### src/rtl/tdes_ahb_master_if.sv
// AHB-Lite bus bundle between the 3DES sequencer and its memory-mapped slave.
interface tdes_ahb_master_if;
    logic [31:0] HADDR;
    logic [1:0]  HTRANS;
    logic        HWRITE;
    logic [2:0]  HSIZE;
    logic [2:0]  HBURST;
    logic [3:0]  HPROT;
    logic        HMASTLOCK;
    logic [63:0] HWDATA;
    logic        HREADY;
    logic        HRESP;
    logic [63:0] HRDATA;

    modport master (
        output HADDR, HTRANS, HWRITE, HSIZE, HBURST,
        output HPROT, HMASTLOCK, HWDATA,
        input  HREADY, HRESP, HRDATA
    );

    modport slave (
        input  HADDR, HTRANS, HWRITE, HSIZE, HBURST,
        input  HPROT, HMASTLOCK, HWDATA,
        output HREADY, HRESP, HRDATA
    );
endinterface

### src/rtl/tdes_ahb_master.sv
// AHB-Lite master that drives one 3DES operation on a slave engine:
// load keys/data, kick control, poll status, then fetch the result.
module tdes_ahb_master #(
    parameter logic [31:0] BASE_ADDR = 32'h0000_0000,
    parameter int unsigned POLL_MAX  = 255
) (
    input  logic        HCLK,
    input  logic        HRESET,
    input  logic        start,
    input  logic        encrypt,
    input  logic [63:0] key1,
    input  logic [63:0] key2,
    input  logic [63:0] key3,
    input  logic [63:0] data_in,
    output logic        busy,
    output logic        done,
    output logic        error,
    output logic [63:0] result,
    tdes_ahb_master_if.master bus
);
    localparam logic [2:0] S_IDLE      = 3'd0;
    localparam logic [2:0] S_ADDR      = 3'd1;
    localparam logic [2:0] S_DATA      = 3'd2;
    localparam logic [2:0] S_POLL_WAIT = 3'd3;
    localparam logic [2:0] S_ERR       = 3'd4;

    localparam logic [2:0] W_KEY1   = 3'd0;
    localparam logic [2:0] W_KEY2   = 3'd1;
    localparam logic [2:0] W_KEY3   = 3'd2;
    localparam logic [2:0] W_DATA   = 3'd3;
    localparam logic [2:0] W_CTRL   = 3'd4;
    localparam logic [2:0] R_STATUS = 3'd5;
    localparam logic [2:0] R_RESULT = 3'd6;

    localparam int PW = $clog2(POLL_MAX + 2);

    logic [2:0]    state;
    logic [2:0]    step;
    logic [PW-1:0] poll_cnt;
    logic [PW-1:0] poll_nxt;
    logic          enc_q;
    logic [63:0]   k1_q, k2_q, k3_q, d_q;
    logic [63:0]   wdata;
    logic          in_xfer;

    assign poll_nxt = poll_cnt + PW'(1);
    assign in_xfer  = (state == S_ADDR) || (state == S_DATA);

    // Step index doubles as the register offset: offset = step * 8.
    always_comb begin
        wdata = '0;
        unique case (step)
            W_KEY1:  wdata = k1_q;
            W_KEY2:  wdata = k2_q;
            W_KEY3:  wdata = k3_q;
            W_DATA:  wdata = d_q;
            W_CTRL:  wdata = {63'd0, enc_q};
            default: wdata = '0;
        endcase
    end

    assign bus.HTRANS    = (state == S_ADDR) ? 2'b10 : 2'b00;
    assign bus.HADDR     = in_xfer ? BASE_ADDR + {26'd0, step, 3'd0} : '0;
    assign bus.HWRITE    = in_xfer && (step < R_STATUS);
    assign bus.HWDATA    = (state == S_DATA && bus.HWRITE) ? wdata : '0;
    assign bus.HSIZE     = 3'b011;
    assign bus.HBURST    = 3'b000;
    assign bus.HPROT     = 4'b0011;
    assign bus.HMASTLOCK = 1'b0;
    assign error         = (state == S_ERR);

    always_ff @(posedge HCLK or posedge HRESET) begin
        if (HRESET) begin
            state    <= S_IDLE;
            step     <= W_KEY1;
            poll_cnt <= '0;
            busy     <= 1'b0;
            done     <= 1'b0;
            result   <= '0;
            enc_q    <= 1'b0;
            k1_q     <= '0;
            k2_q     <= '0;
            k3_q     <= '0;
            d_q      <= '0;
        end else begin
            done <= 1'b0;
            unique case (state)
                S_IDLE: begin
                    if (start) begin
                        enc_q    <= encrypt;
                        k1_q     <= key1;
                        k2_q     <= key2;
                        k3_q     <= key3;
                        d_q      <= data_in;
                        busy     <= 1'b1;
                        step     <= W_KEY1;
                        poll_cnt <= '0;
                        state    <= S_ADDR;
                    end
                end
                S_ADDR: begin
                    if (bus.HREADY) state <= S_DATA;
                end
                S_DATA: begin
                    if (bus.HREADY) begin
                        if (bus.HRESP) begin
                            busy  <= 1'b0;
                            state <= S_ERR;
                        end else if (step == R_STATUS) begin
                            if (bus.HRDATA[0]) begin
                                step  <= R_RESULT;
                                state <= S_ADDR;
                            end else if (poll_nxt >= PW'(POLL_MAX)) begin
                                poll_cnt <= poll_nxt;
                                busy     <= 1'b0;
                                state    <= S_ERR;
                            end else begin
                                poll_cnt <= poll_nxt;
                                state    <= S_POLL_WAIT;
                            end
                        end else if (step == R_RESULT) begin
                            result <= bus.HRDATA;
                            done   <= 1'b1;
                            busy   <= 1'b0;
                            state  <= S_IDLE;
                        end else begin
                            step  <= step + 3'd1;
                            state <= S_ADDR;
                        end
                    end
                end
                S_POLL_WAIT: state <= S_ADDR;
                S_ERR:       state <= S_IDLE;
                default:     state <= S_IDLE;
            endcase
        end
    end
endmodule

### src/flat_wrapper.sv
// flat-port wrapper written by rule: the top's interface ports become plain ports
module tdes_ahb_master_flat 
#(
    parameter logic [31:0] BASE_ADDR = 32'h0000_0000,
    parameter int unsigned POLL_MAX  = 255
)
  (HCLK, HRESET, start, encrypt, key1, key2, key3, data_in, busy, done, error, result, bus_HADDR, bus_HTRANS, bus_HWRITE, bus_HSIZE, bus_HBURST, bus_HPROT, bus_HMASTLOCK, bus_HWDATA, bus_HREADY, bus_HRESP, bus_HRDATA);
  tdes_ahb_master_if bus_i ();
  input  logic HCLK;
  input  logic HRESET;
  input  logic start;
  input  logic encrypt;
  input  logic [63:0] key1;
  input  logic [63:0] key2;
  input  logic [63:0] key3;
  input  logic [63:0] data_in;
  output logic busy;
  output logic done;
  output logic error;
  output logic [63:0] result;
  output wire logic [$bits(bus_i.HADDR)-1:0] bus_HADDR;
  output wire logic [$bits(bus_i.HTRANS)-1:0] bus_HTRANS;
  output wire logic [$bits(bus_i.HWRITE)-1:0] bus_HWRITE;
  output wire logic [$bits(bus_i.HSIZE)-1:0] bus_HSIZE;
  output wire logic [$bits(bus_i.HBURST)-1:0] bus_HBURST;
  output wire logic [$bits(bus_i.HPROT)-1:0] bus_HPROT;
  output wire logic [$bits(bus_i.HMASTLOCK)-1:0] bus_HMASTLOCK;
  output wire logic [$bits(bus_i.HWDATA)-1:0] bus_HWDATA;
  input wire logic [$bits(bus_i.HREADY)-1:0] bus_HREADY;
  input wire logic [$bits(bus_i.HRESP)-1:0] bus_HRESP;
  input wire logic [$bits(bus_i.HRDATA)-1:0] bus_HRDATA;
  assign bus_HADDR = bus_i.HADDR;
  assign bus_HTRANS = bus_i.HTRANS;
  assign bus_HWRITE = bus_i.HWRITE;
  assign bus_HSIZE = bus_i.HSIZE;
  assign bus_HBURST = bus_i.HBURST;
  assign bus_HPROT = bus_i.HPROT;
  assign bus_HMASTLOCK = bus_i.HMASTLOCK;
  assign bus_HWDATA = bus_i.HWDATA;
  assign bus_i.HREADY = bus_HREADY;
  assign bus_i.HRESP = bus_HRESP;
  assign bus_i.HRDATA = bus_HRDATA;
  tdes_ahb_master #(.BASE_ADDR(BASE_ADDR), .POLL_MAX(POLL_MAX)) u_core (.HCLK(HCLK), .HRESET(HRESET), .start(start), .encrypt(encrypt), .key1(key1), .key2(key2), .key3(key3), .data_in(data_in), .busy(busy), .done(done), .error(error), .result(result), .bus(bus_i));
endmodule
### config.mk
export PLATFORM = ihp-sg13g2
export DESIGN_NAME = tdes_ahb_master_flat
export DESIGN_NICKNAME = d
export VERILOG_FILES = /design/src/rtl/tdes_ahb_master_if.sv /design/src/rtl/tdes_ahb_master.sv /design/src/flat_wrapper.sv
export SDC_FILE = /design/constraint.sdc
export NUM_CORES = 1
export LEC_CHECK = 0
export BUFFER_PORTS_ARGS = -buffer_cell sg13g2_buf_1
export CAP_MARGIN = 20
export CORE_MARGIN = 20
export CORE_UTILIZATION = 47
export DETAILED_ROUTE_END_ITERATION = 10
export GPL_ROUTABILITY_DRIVEN = 0
export HOLD_SLACK_MARGIN = 0.06
export PLACE_DENSITY = 0.78
export REMOVE_ABC_BUFFERS = 1
export SLEW_MARGIN = 20
export SYNTH_ARGS = -nofsm -noshare
export SYNTH_HDL_FRONTEND = slang
export SYNTH_SLANG_ARGS = --single-unit
### constraint.sdc
create_clock -name HCLK -period 7.3 [get_ports HCLK]
set_clock_uncertainty 0.15 [all_clocks]
set_input_delay 1.46 -clock HCLK [delete_from_list [all_inputs] [get_ports HCLK]]
set_output_delay 1.46 -clock HCLK [all_outputs]
set_load 0.02 [all_outputs]
# --- Word-level counts from Yosys, hierarchy flattened ---
# Index checks and enable logic that the tools add are counted.
classes:
  add_sub_neg: 2
  order_cmp: 2
  n_eq_ne: 21
  mux: 39
  bitwise_logic: 2
  reduce_logical: 12
op_table:
  columns: ["op", "count"]
  rows:
  - ["64-bit case mux with 5 select lines", 1]
  - ["64-bit 2-to-1 mux", 1]
  - ["9-bit 2-to-1 mux", 5]
  - ["3-bit 2-to-1 mux", 13]
  - ["9-bit case mux with 2 select lines", 1]
  - ["6-bit AND reduction", 3]
  - ["1-bit 2-to-1 mux", 13]
  - ["3-bit by 2-bit == test with 1-bit output (second input constant)", 4]
  - ["3-bit == test (second input constant)", 4]
  - ["2-bit != test (second input constant)", 6]
  - ["4-bit != test (second input constant)", 3]
  - ["3-bit case mux with 4 select lines", 1]
  - ["9-bit by 1-bit adder with 9-bit output (second input constant)", 1]
  - ["9-bit by 8-bit greater-or-equal comparator with 1-bit output (second input constant)", 1]
  - ["3-bit by 1-bit == test with 1-bit output (second input constant)", 2]
  - ["3-bit logical NOT", 2]
  - ["6-bit 2-to-1 mux", 1]
  - ["3-bit != test (second input constant)", 2]
  - ["3-bit case mux with 2 select lines", 1]
  - ["5-bit AND reduction", 1]
  - ["3-bit by 1-bit adder with 3-bit output (second input constant)", 1]
  - ["3-bit less-than comparator (second input constant)", 1]
  - ["3-bit AND reduction", 1]
  - ["1-bit logical AND", 2]
  - ["other kinds (6)", 7]
word_totals:
  reg_bits: 338
  input_bits: 326
  output_inout_bits: 177
  word_cells: 89

# --- Longest topological paths before layout ---
# Gate-level depths: netlist of run 1.
logic_depth:
  ltp_word: 8
  mapped_depth: 8
  depth_no_buf: 5

# --- Worst setup path after synthesis of run 1 ---
# No wires, ideal clock.
synth_timing:
  kind: "reg2out"
  startpoint: "register u_core.step[0]"
  endpoint: "output bus_HWDATA[10]"
  arrival_ns: 0.985
  required_ns: 5.690
  slack_ns: 4.705
  stages_incl_launch_ff: 9
  n_path_buf: 4
  cell_sequence: "dfrbpq_1 > buf_4 > nand2b_1 > buf_4 > nor2_1 > buf_2 > buf_1 > a22oi_1 > a21oi_1"
synth_between:
  elab_chain_cells: 4
  word_cells_on_any_way: 10
  cone_classes: "1 x order compare; 4 x eq/ne; 2 x mux; 3 x reduce/logical"
synth_lines:
  columns: ["item", "line_no", "text"]
  rows:
  - ["start, declared", "tdes_ahb_master.sv:38", "logic [2:0] step;"]
  - ["start signal, assigned", "tdes_ahb_master.sv:127", "step <= step + 3'd1;"]
  - ["3-bit less-than comparator", "tdes_ahb_master.sv:64", "assign bus.HWRITE = in_xfer && (step < R_STATUS);"]
  - ["1-bit logical AND", "tdes_ahb_master.sv:64", null]
  - ["1-bit logical AND", "tdes_ahb_master.sv:65", "assign bus.HWDATA = (state == S_DATA && bus.HWRITE) ? wdata : '0;"]
  - ["64-bit 2-to-1 mux (*)", "tdes_ahb_master.sv:65", null]
  - ["end, declared", "flat_wrapper.sv:28", "output wire logic [$bits(bus_i.HWDATA)-1:0] bus_HWDATA;"]
# Mark *: on every way between the ends. The rest lies on a longest branch, timed or not.

# --- Worst setup path in the final report of run 1 ---
layout_timing:
  startpoint: "register u_core.step[0]"
  endpoint: "output bus_HWDATA[18]"
# Same word-level chain as after synthesis.

==> impl_results.md, run 1 <==
- Final setup viols: 0
- Core Area: 55700 sq um
- Metal2 WL: ~32000 um
- Register bit total from synthesis: roughly 340
- Worst-margin pin slew: about 0.54 ns
- Ys flop type: dfrbpq_1
- CTS tree: built
- Final nets: 2005
- Fin. Hold Viols: 0
- I/O Buffers: between 400 and 500
- Die X: between 200 and 300 um
- Crit Path Class: flop to output port
- Max-fanout violation count: 0
- Die Span Y: 278 um
- Fin crit share: between 50% and 60%
- Post-Synthesis Cells: 1092
- Distinct cells, synth: 35
- Worst slack, placed: 3.51 ns
- FP Rows: 62
- PostCTS Resize Cnt: 0
- Maxcap violations: 0
- Hold crit path type: flop to flop
- Clock Root Buffer: buf_8
- Final worst slack: between 3 and 4 ns
- XOR/XNOR Fraction of Synth Area: less than 1%
- GR Util All Layers: a little over a tenth
- DRT Pass-1 Iters: 4
- Final Cell Area: ~33000 sq um
- # Taps: 0
- Initial antenna violation count: 0
- Setup TNS: 0 ns
- CTS Buffer Depth: 3
- Max Slew Vio Count: 0
- CTS sink count: around 340
- Worst vdd ir: around 1900 uV
- DRT antenna net count: 0
- Warnings from Yosys: 1
- Total number of vias: approximately 11000
- Global-route wire length before repair: between 90000 and 100000 um
- WL per Instance: between 30 and 40 um
- Area grow syn2layout: 22.8%
- Post-CTS Hold Buffers: 0
- Num CTS Buffers: 52
- Metal3 routed WL: 30800 um
- Post-CTS setup buffers: 0
- Final WL: approximately 64000 um
- DP HPWL: around 52000 um
- Slew margin rel.: 78.4%
- Vias per cell: 6.52
- RSZ-0062 raised after global routing: false
- Core Util, Final: between 50% and 60%
- Final hold slack: ~0.16 ns
- WP data arrival: 2.53 ns
- Clk slew on worst S/H paths: ~0.03 ns
- Minimum clock period: roughly 4.1 ns
- Share of cells above drive strength 1: about 3.8%
- Clock latency at the later pin of the worst-skew pair: slightly above 0.3 ns
- Vias in the first global route: 11909
- Largest family of logic cells by synthesized area: multiplexers
- Pwr/cell area: between 200 and 250 nW/um^2
- Multiplexer area fraction after synthesis: 22.2%
- Dpl cell area: about 30000 sq um
- Synth Cell Area: 26600 sq um
- CP Launch Type: flop
- # H-tree levels: 3
- Largest net degree at the start of global routing: 9
- Total congestion overflow: 0
- Fmax: ~240 MHz
- Ant. Diodes: 0
- Status: complete, no violations
- DR iter-0 viols: around 570
- Avg Cell Area, Syn: 24.4 sq um
- WL Metal4: 1440 um
- Die Footprint: 77300 sq um
- Worst Path Required: around 5.7 ns
- I/O pin count: ~500
- Simple-gate share of the synthesized area: 2.68%
- Post-synthesis compound-gate area fraction: around 8.1%
- DR DRC count: 0
- Starting Density: 47.8%
- Sequential share of the synthesized area: 62.2%
- Worst-path maximum fanout: 8
- Worst Setup End Kind: output port
- Leakage Power: about 1700 nW
per-stage QoR:
step	total power [mW]	std cells
2_1_floorplan	5.04	1008
3_3_place_gp	5.05	1625
3_5_place_dp	5.11	1625
4_1_cts	6.72	1683
5_1_grt	6.94	1683
6_report	6.71	1683
report_power, final:
group	total (mW)	switching [mW]	internal (mW)
combinational	1.33	0.617	0.716
sequential	3.78	0.271	3.50
clock	1.60	0.542	1.06
state kept, by name, summed over array words and instances (netlist names):
signal,flops
u_core.done,1
u_core.k2_q,64
u_core.result,64
u_core.enc_q,1
u_core.busy,1
u_core.k3_q,64
u_core.state,3
u_core.k1_q,64
u_core.d_q,64
u_core.poll_cnt,9
u_core.step,3
worst max-delay path, cell delays in order, from the launching register on:
cell and delay, ns:
dfrbpq_1 0.19, buf_1 0.15, nor3_1 0.47, buf_1 0.26
buf_1 0.22, buf_1 0.21, buf_1 0.25, a22oi_1 0.13
a21oi_1 0.16, buf_1 0.17
Yosys cell counts, drive strengths merged (8+ instances only):
master | instances | share of area [%]
nor2 | 19 | 0.53
nand2 | 10 | 0.29
nor3 | 8 | 0.33
nand3 | 9 | 0.31
a22oi | 126 | 5.1
inv | 10 | 0.20
o21ai | 10 | 0.34
and2 | 11 | 0.37
dfrbpq | 338 | 62
a21oi | 70 | 2.4
buf | 123 | 4.2
mux2 | 324 | 22
worst paths after layout:
kind                                       from           endpoint  slack (ns)  cells past startpoint
worst min-delay path               u_core.enc_q       u_core.enc_q        0.16                      1
max in group asynchronous                HRESET    u_core.k1_q[40]        4.40                      7
worst min register to register     u_core.enc_q       u_core.enc_q        0.16                      1
worst max-delay path             u_core.step[0]     bus_HWDATA[18]        3.16                      9
worst max register to register  u_core.state[1]    u_core.k3_q[30]        4.78                      8
min in group asynchronous                HRESET  u_core.result[12]        1.35                      2
kinds of logic after synthesis:
family | Yosys count
DFF | 338
and+or+nand+nor | 78
buffers and inverters | 133
muxes | 325
other | 2
xor gates and xnor gates | 5
AOI/OAI and AO/OA | 211
placed cells by master, fill, tap and decap left out, types with 2 or more instances in the layout:
master	instances
nand2_1	9
nand3_1	9
or4_1	2
a221oi_1	2
buf_1	617
dfrbpq_1	338
nor2_1	18
and2_1	11
tielo	37
xor2_1	4
buf_16	49
a21oi_1	69
tiehi	4
mux2_1	324
nor3_2	2
a21o_1	3
or2_1	4
o21ai_1	10
inv_1	10
buf_8	9
nor3_1	6
a22oi_1	126
nand4_1	6
nand2b_1	4
area by class of cell:
type	count	area, sq um
Clock buffer	58	2430
Timing Repair Buffer	617	4480
Fill cell	2677	23000
Inverter	10	54.4
Sequential cell	338	16600
Tie cell	41	298
Multi-Input combinational cell	619	8870
layer usage:
metal / GRT usage [%] / part of all wire, %
Metal3: 17.8 / 48
Metal4: 0.117 / 2.2
Metal2: 24.7 / 49
Metal5: 0 / 0.0078
(Power assumes the default switching activity.)
==> run 2: changes to the inputs <==
clock period = 3.47 ns   (was 7.3 ns; I/O delays follow)
==> run 2 against run 1 <==
Hold slack better by 0.0019 ns. Sequential share of layout area decreased by 0.32 points. Die area unchanged. Worst setup slack worse by 2.5 ns. Sequential power rose by 110%. Utilization up 0.37 points. First-iteration DRC count shrank 3.5%. Register-to-register slack worse by 3.3 ns. Count of clock-buffer cells in the layout unchanged. Combinational power rose by 110%. Flip-flop and latch count unchanged. Non-clock buffer count rose by 20. Largest cell class unchanged. Largest power group unchanged. Highest routed layer is now Metal4.
==> impl_results.md, run 2 (synthesis gave the netlist of run 1 again) <==
- Worst path cell trace: buf_1 > nor3_1 > buf_2 > buf_1 > buf_1 > a22oi_1 > a21oi_1 > buf_1
- DRT antenna net count: 0
- Share of cells above drive strength 1: ~4.8%
- Vias per cell: about 6.4
- Hold crit path type: flop to flop
- Die Footprint: about 77000 sq um
- Num CTS Buffers: 52
- Critical path startpoint: u_core.step[1]
- Largest net degree at the start of global routing: 9
- Fillcell total: 2668
- DR iter-0 viols: about 550
- Worst setup endpoint: bus_HWDATA[30]
- Fmax: 351 MHz
- Fin crit share: around 82%
- CTS Buffer Depth: 3
- Minimum clock period: approximately 2.8 ns
- Commonest non-fill, non-tap cell in the layout: buf_1
- RSZ-0062 raised after global routing: false
- Highest-delay cell along the critical path: nor3_1
- Core Util, Final: between 50% and 60%
- Total number of vias: between 10000 and 15000
- DP HPWL: ~53000 um
- FP Rows: 62
- CP Launch Type: flop
- Initial antenna violation count: 0
- Vias in the first global route: ~12000
- PostCTS Resize Cnt: 0
- GR Util All Layers: between 10% and 20%
- Leakage Power: between 1500 and 2000 nW
- Most used cell along the critical path: buf_1
- # Taps: 0
- Global-route wire length before repair: 94200 um
- Final WL: around 65000 um
- FF-to-FF Start: u_core.state[1]
- Worst Path Required: roughly 2.6 ns
- Sequential Area: between 15000 and 20000 sq um
- Total congestion overflow: 0
- Slew margin rel.: roughly 83%
- Overall Power: roughly 14 mW
- Clock latency at the later pin of the worst-skew pair: ~0.31 ns
- Fin. Hold Viols: 0
- Clock Root Buffer: buf_8
- Area grow syn2layout: 23.6%
- Most frequent cells in the layout: 620 x buf_1, 338 x dfrbpq_1, 324 x mux2_1, 126 x a22oi_1, 69 x a21oi_1
- Status: complete, no violations
- Post-CTS setup buffers: 0
- Final nets: about 2000
- Max-fanout violation count: 0
- # H-tree levels: 3
- CTS tree: built
- DR DRC count: 0
- Final setup viols: 0
- I/O Buffers: 461
- Setup TNS: 0 ns
- Clk slew on worst S/H paths: roughly 0.030 ns
- End of the worst register-to-register path: u_core.result[57]
- WL per Instance: 37.9 um
- CTS sink count: 338
- R2R cell count: 8
- Post-CTS Hold Buffers: 0
- Die X: approximately 280 um
- Max Slew Vio Count: 0
- I/O pin count: around 500
- Worst-margin pin slew: 0.419 ns
- WP data arrival: approximately 2.0 ns
- Worst-path maximum fanout: 8
- Crit Path Class: flop to output port
- Worst Setup End Kind: output port
- Crit-path max cell delay: 0.31 ns
- Starting Density: between 40 and 50%
- DRT Pass-1 Iters: 4
- Die Span Y: 278 um
- Pwr/cell area: between 400 and 500 nW/um^2
- R2r setup slk: ~1.5 ns
- Core Area: 55700 sq um
- Area of the multi-input gates: 8870 sq um
- Worst vdd ir: about 7500 uV
- Maxcap violations: 0
- Ant. Diodes: 0
[run 2: cell types whose count changed in the layout (fill, tap and decap cells not counted), sizes merged]
cell  delta
buf     +20
[run 2: cell type report]
cell class                 count  area share (%)
clock buffer                  58            7.40
tie                           41           0.904
inverter                      10           0.165
timing repair buffer         637            14.2
multi-input combinational    619            27.0
sequential                   338            50.3
[run 2: per-layer routing]
metal   wire length [um]  global-route usage (%)  vias to the layer above  part of all wire [%]
Metal5                 0                       0                        -                     0
Metal2             30900                    24.3                     5164                    48
Metal3             31700                    18.4                      255                    49
Metal1                 -                       -                     5421                     -
Metal4              1970                   0.274                        0                   3.0
[run 2: metrics by stage]
stage | cell area (sq um) | setup WS, ns | std cells | hold slack (ns)
after floorplan | 25800 | -3.28 | 1008 | 0.145
after global placement | 30500 | 1.04 | 1645 | 0.157
after detailed placement | 30500 | 0.975 | 1645 | 0.158
after CTS | 32900 | 0.618 | 1703 | 0.167
after global routing | 32900 | 0.421 | 1703 | 0.171
final | 32900 | 0.624 | 1703 | 0.166
[run 2: power by group]
group / internal [mW] / switching, mW
Sequential: 7.37 / 0.569
Combinational: 1.54 / 1.31
Clock: 2.23 / 1.13
Total: 11.1 / 3.01
[run 2: critical path, delay by kind of cell (launching register included)]
family / cells / cell delay, ns
buffers and inverters: 5 / 0.95
AND/OR/NAND/NOR: 1 / 0.31
flip-flops: 1 / 0.18
AO/OA/AOI/OAI: 2 / 0.25
[run 2: how the worst min path moves through the flow]
stage                         end                from  depth (start not counted)
6_report          u_core.k3_q[16]     u_core.k3_q[16]                          1
5_1_grt           u_core.k2_q[17]     u_core.k2_q[17]                          1
4_1_cts         u_core.result[15]   u_core.result[15]                          1
3_5_place_dp     u_core.result[1]    u_core.result[1]                          1
3_3_place_gp    u_core.result[41]   u_core.result[41]                          1
2_1_floorplan  u_core.poll_cnt[5]  u_core.poll_cnt[5]                          1
==> run 3: changes to the inputs <==
CORE_UTILIZATION = 50   (was 47)
PLACE_DENSITY = 0.8   (was 0.78)
clock period = 2.8 ns   (was 3.47 ns; I/O delays follow)
==> run 3 against run 2 <==
First-iteration DRC count is 24% higher. Flip-flop and latch count unchanged. Total power increased by 25%. Critical path depth unchanged. Cell count is 0.70% higher. Final area up 0.68%. Sequential power grew 24%. Routed wire length up 2.4%. Non-clock buffer count grew 12. Worst setup slack got worse by 0.44 ns. Highest routed layer is now Metal5.
==> impl_results.md, run 3 (synthesis gave the netlist of run 1 again) <==
- Status: complete, no violations
- Setup TNS: 0 ns
- Overall Power: ~18 mW
- CTS tree: built
- Num CTS Buffers: 52
- Fin. Hold Viols: 0
- Starting Density: between 50 and 60%
- Die X: 271 um
- I/O pin count: ~500
- Slew margin rel.: between 70% and 80%
- Clock Root Buffer: buf_8
- WP data arrival: between 1.5 and 2 ns
- DR DRC count: 0
- Crit-path max cell delay: between 0.2 and 0.3 ns
- Worst-margin pin slew: between 0.5 and 0.6 ns
- Vias in the first global route: 11847
- Max-fanout violation count: 0
- Fmax: between 300 and 400 MHz
- Worst vdd ir: roughly 21000 uV
- Sequential Area: 16600 sq um
- WL per Instance: around 39 um
- Final WL: 66000 um
- CP bufs+invs: 5
- # Taps: 0
- Initial antenna violation count: 0
- Fin crit share: approximately 93%
- # H-tree levels: 3
- Final nets: between 2000 and 2500
- Most frequent cells in the layout: 617 x buf_1, 338 x dfrbpq_1, 324 x mux2_1, 126 x a22oi_1, 69 x a21oi_1
- Core Area: 52300 sq um
- WL Metal4: 1900 um
- Total congestion overflow: 0
- DR iter-0 viols: approximately 700
- Worst-path maximum fanout: 8
- Most used cell along the critical path: buf_1
- Worst path cell trace: buf_1 > nor3_1 > buf_2 > buf_1 > buf_1 > a22oi_1 > a21oi_1 > buf_1
- Clock latency at the later pin of the worst-skew pair: 0.31 ns
- Die Span Y: between 200 and 300 um
- Area of the multi-input gates: 8880 sq um
- Commonest non-fill, non-tap cell in the layout: buf_1
- Top Metal Used: Metal5
- CTS Buffer Depth: 3
- Maxcap violations: 0
- Final setup viols: 0
- Largest net degree at the start of global routing: 9
- Metal2 WL: roughly 33000 um
- Post-CTS Hold Buffers: 0
- Clk slew on worst S/H paths: 0.03 ns
- FP Rows: 60
- Global-route wire length before repair: about 95000 um
- Total number of vias: ~11000
- Share of cells above drive strength 1: under 10%
- Minimum clock period: about 2.6 ns
- Worst Path Required: 2.09 ns
- Area grow syn2layout: 24.4%
- Vias per cell: approximately 6.4
- GR Util All Layers: 11.4%
- DP HPWL: between 50000 and 60000 um
- RSZ-0062 raised after global routing: false
- Highest-delay cell along the critical path: buf_1
- DRT Pass-1 Iters: 5
- DRT antenna net count: 0
- Metal3 routed WL: about 31000 um
- Worst Setup End Kind: output port
- Fillcell total: ~2300
- CP Launch Type: flop
- Max Slew Vio Count: 0
- Crit Path Class: flop to output port
- Hold crit path type: flop to flop
- Leakage Power: about 1500 nW
- Die Footprint: roughly 73000 sq um
- CTS sink count: between 300 and 400
- Critical path's top delay family: buffers and inverters
- Ant. Diodes: 0
- Pwr/cell area: about 530 nW/um^2
- I/O Buffers: roughly 460
==> run 3: changes by cell type in the layout (fill, tap and decap cells not counted), sizes merged <==
cell  change
buf      +12
==> run 3: power breakdown <==
part,total [mW],switching (mW),internal (mW)
clock,4.17,1.41,2.76
combinational,3.62,1.69,1.93
sequential,9.85,0.717,9.14
==> run 3: final timing paths <==
check                           startpoint  slack (ns)                end  depth (start not counted)
hold / removal                 u_core.busy        0.15        u_core.busy                          2
setup / recovery            u_core.step[0]        0.18     bus_HWDATA[63]                          8
hold reg to reg                u_core.busy        0.15        u_core.busy                          2
min in group asynchronous           HRESET        0.50    u_core.k2_q[25]                          2
setup reg to reg           u_core.state[0]        0.87  u_core.result[12]                          7
max in group asynchronous           HRESET        1.31     u_core.d_q[40]                          6
==> run 3: area by class of cell <==
cell class / count / area share [%]
Tie cell: 41 / 0.898
Clock buffer: 58 / 7.35
Inverter: 10 / 0.164
Timing Repair Buffer: 649 / 14.8
Multi-Input combinational cell: 619 / 26.8
Sequential cell: 338 / 50.0
==> run 3: metrics by stage <==
stage	utilization, %	cells	instance area [sq um]	hold WS [ns]	worst slack, ns
floorplan	-	1008	25800	0.145	-3.81
global placement	58.7	1657	30700	0.146	0.508
detailed placement	58.7	1657	30700	0.150	0.415
CTS	63.4	1715	33100	0.158	0.0626
global route	63.4	1715	33100	0.169	0.0243
finish	63.4	1715	33100	0.153	0.183
==> run 3: worst register-to-register path: stages (launching register included) <==
cell	delay, ns
dfrbpq_1	0.20
nand2b_2	0.14
nor2_2	0.20
nand2_2	0.11
nor3_2	0.48
buf_8	0.22
buf_4	0.14
mux2_1	0.18
==> run 3: timing repair <==
item,in CTS,in global routing
setup buffers,0,0
endpoints found under the setup margin,0,8
gates resized for setup,0,3
==> run 3: per-layer routing <==
layer   track usage (%)  vias to the layer above
Metal1                -                     5442
Metal5                0                        -
Metal4            0.231                        2
Metal3             19.0                      281
Metal2             27.2                     5291
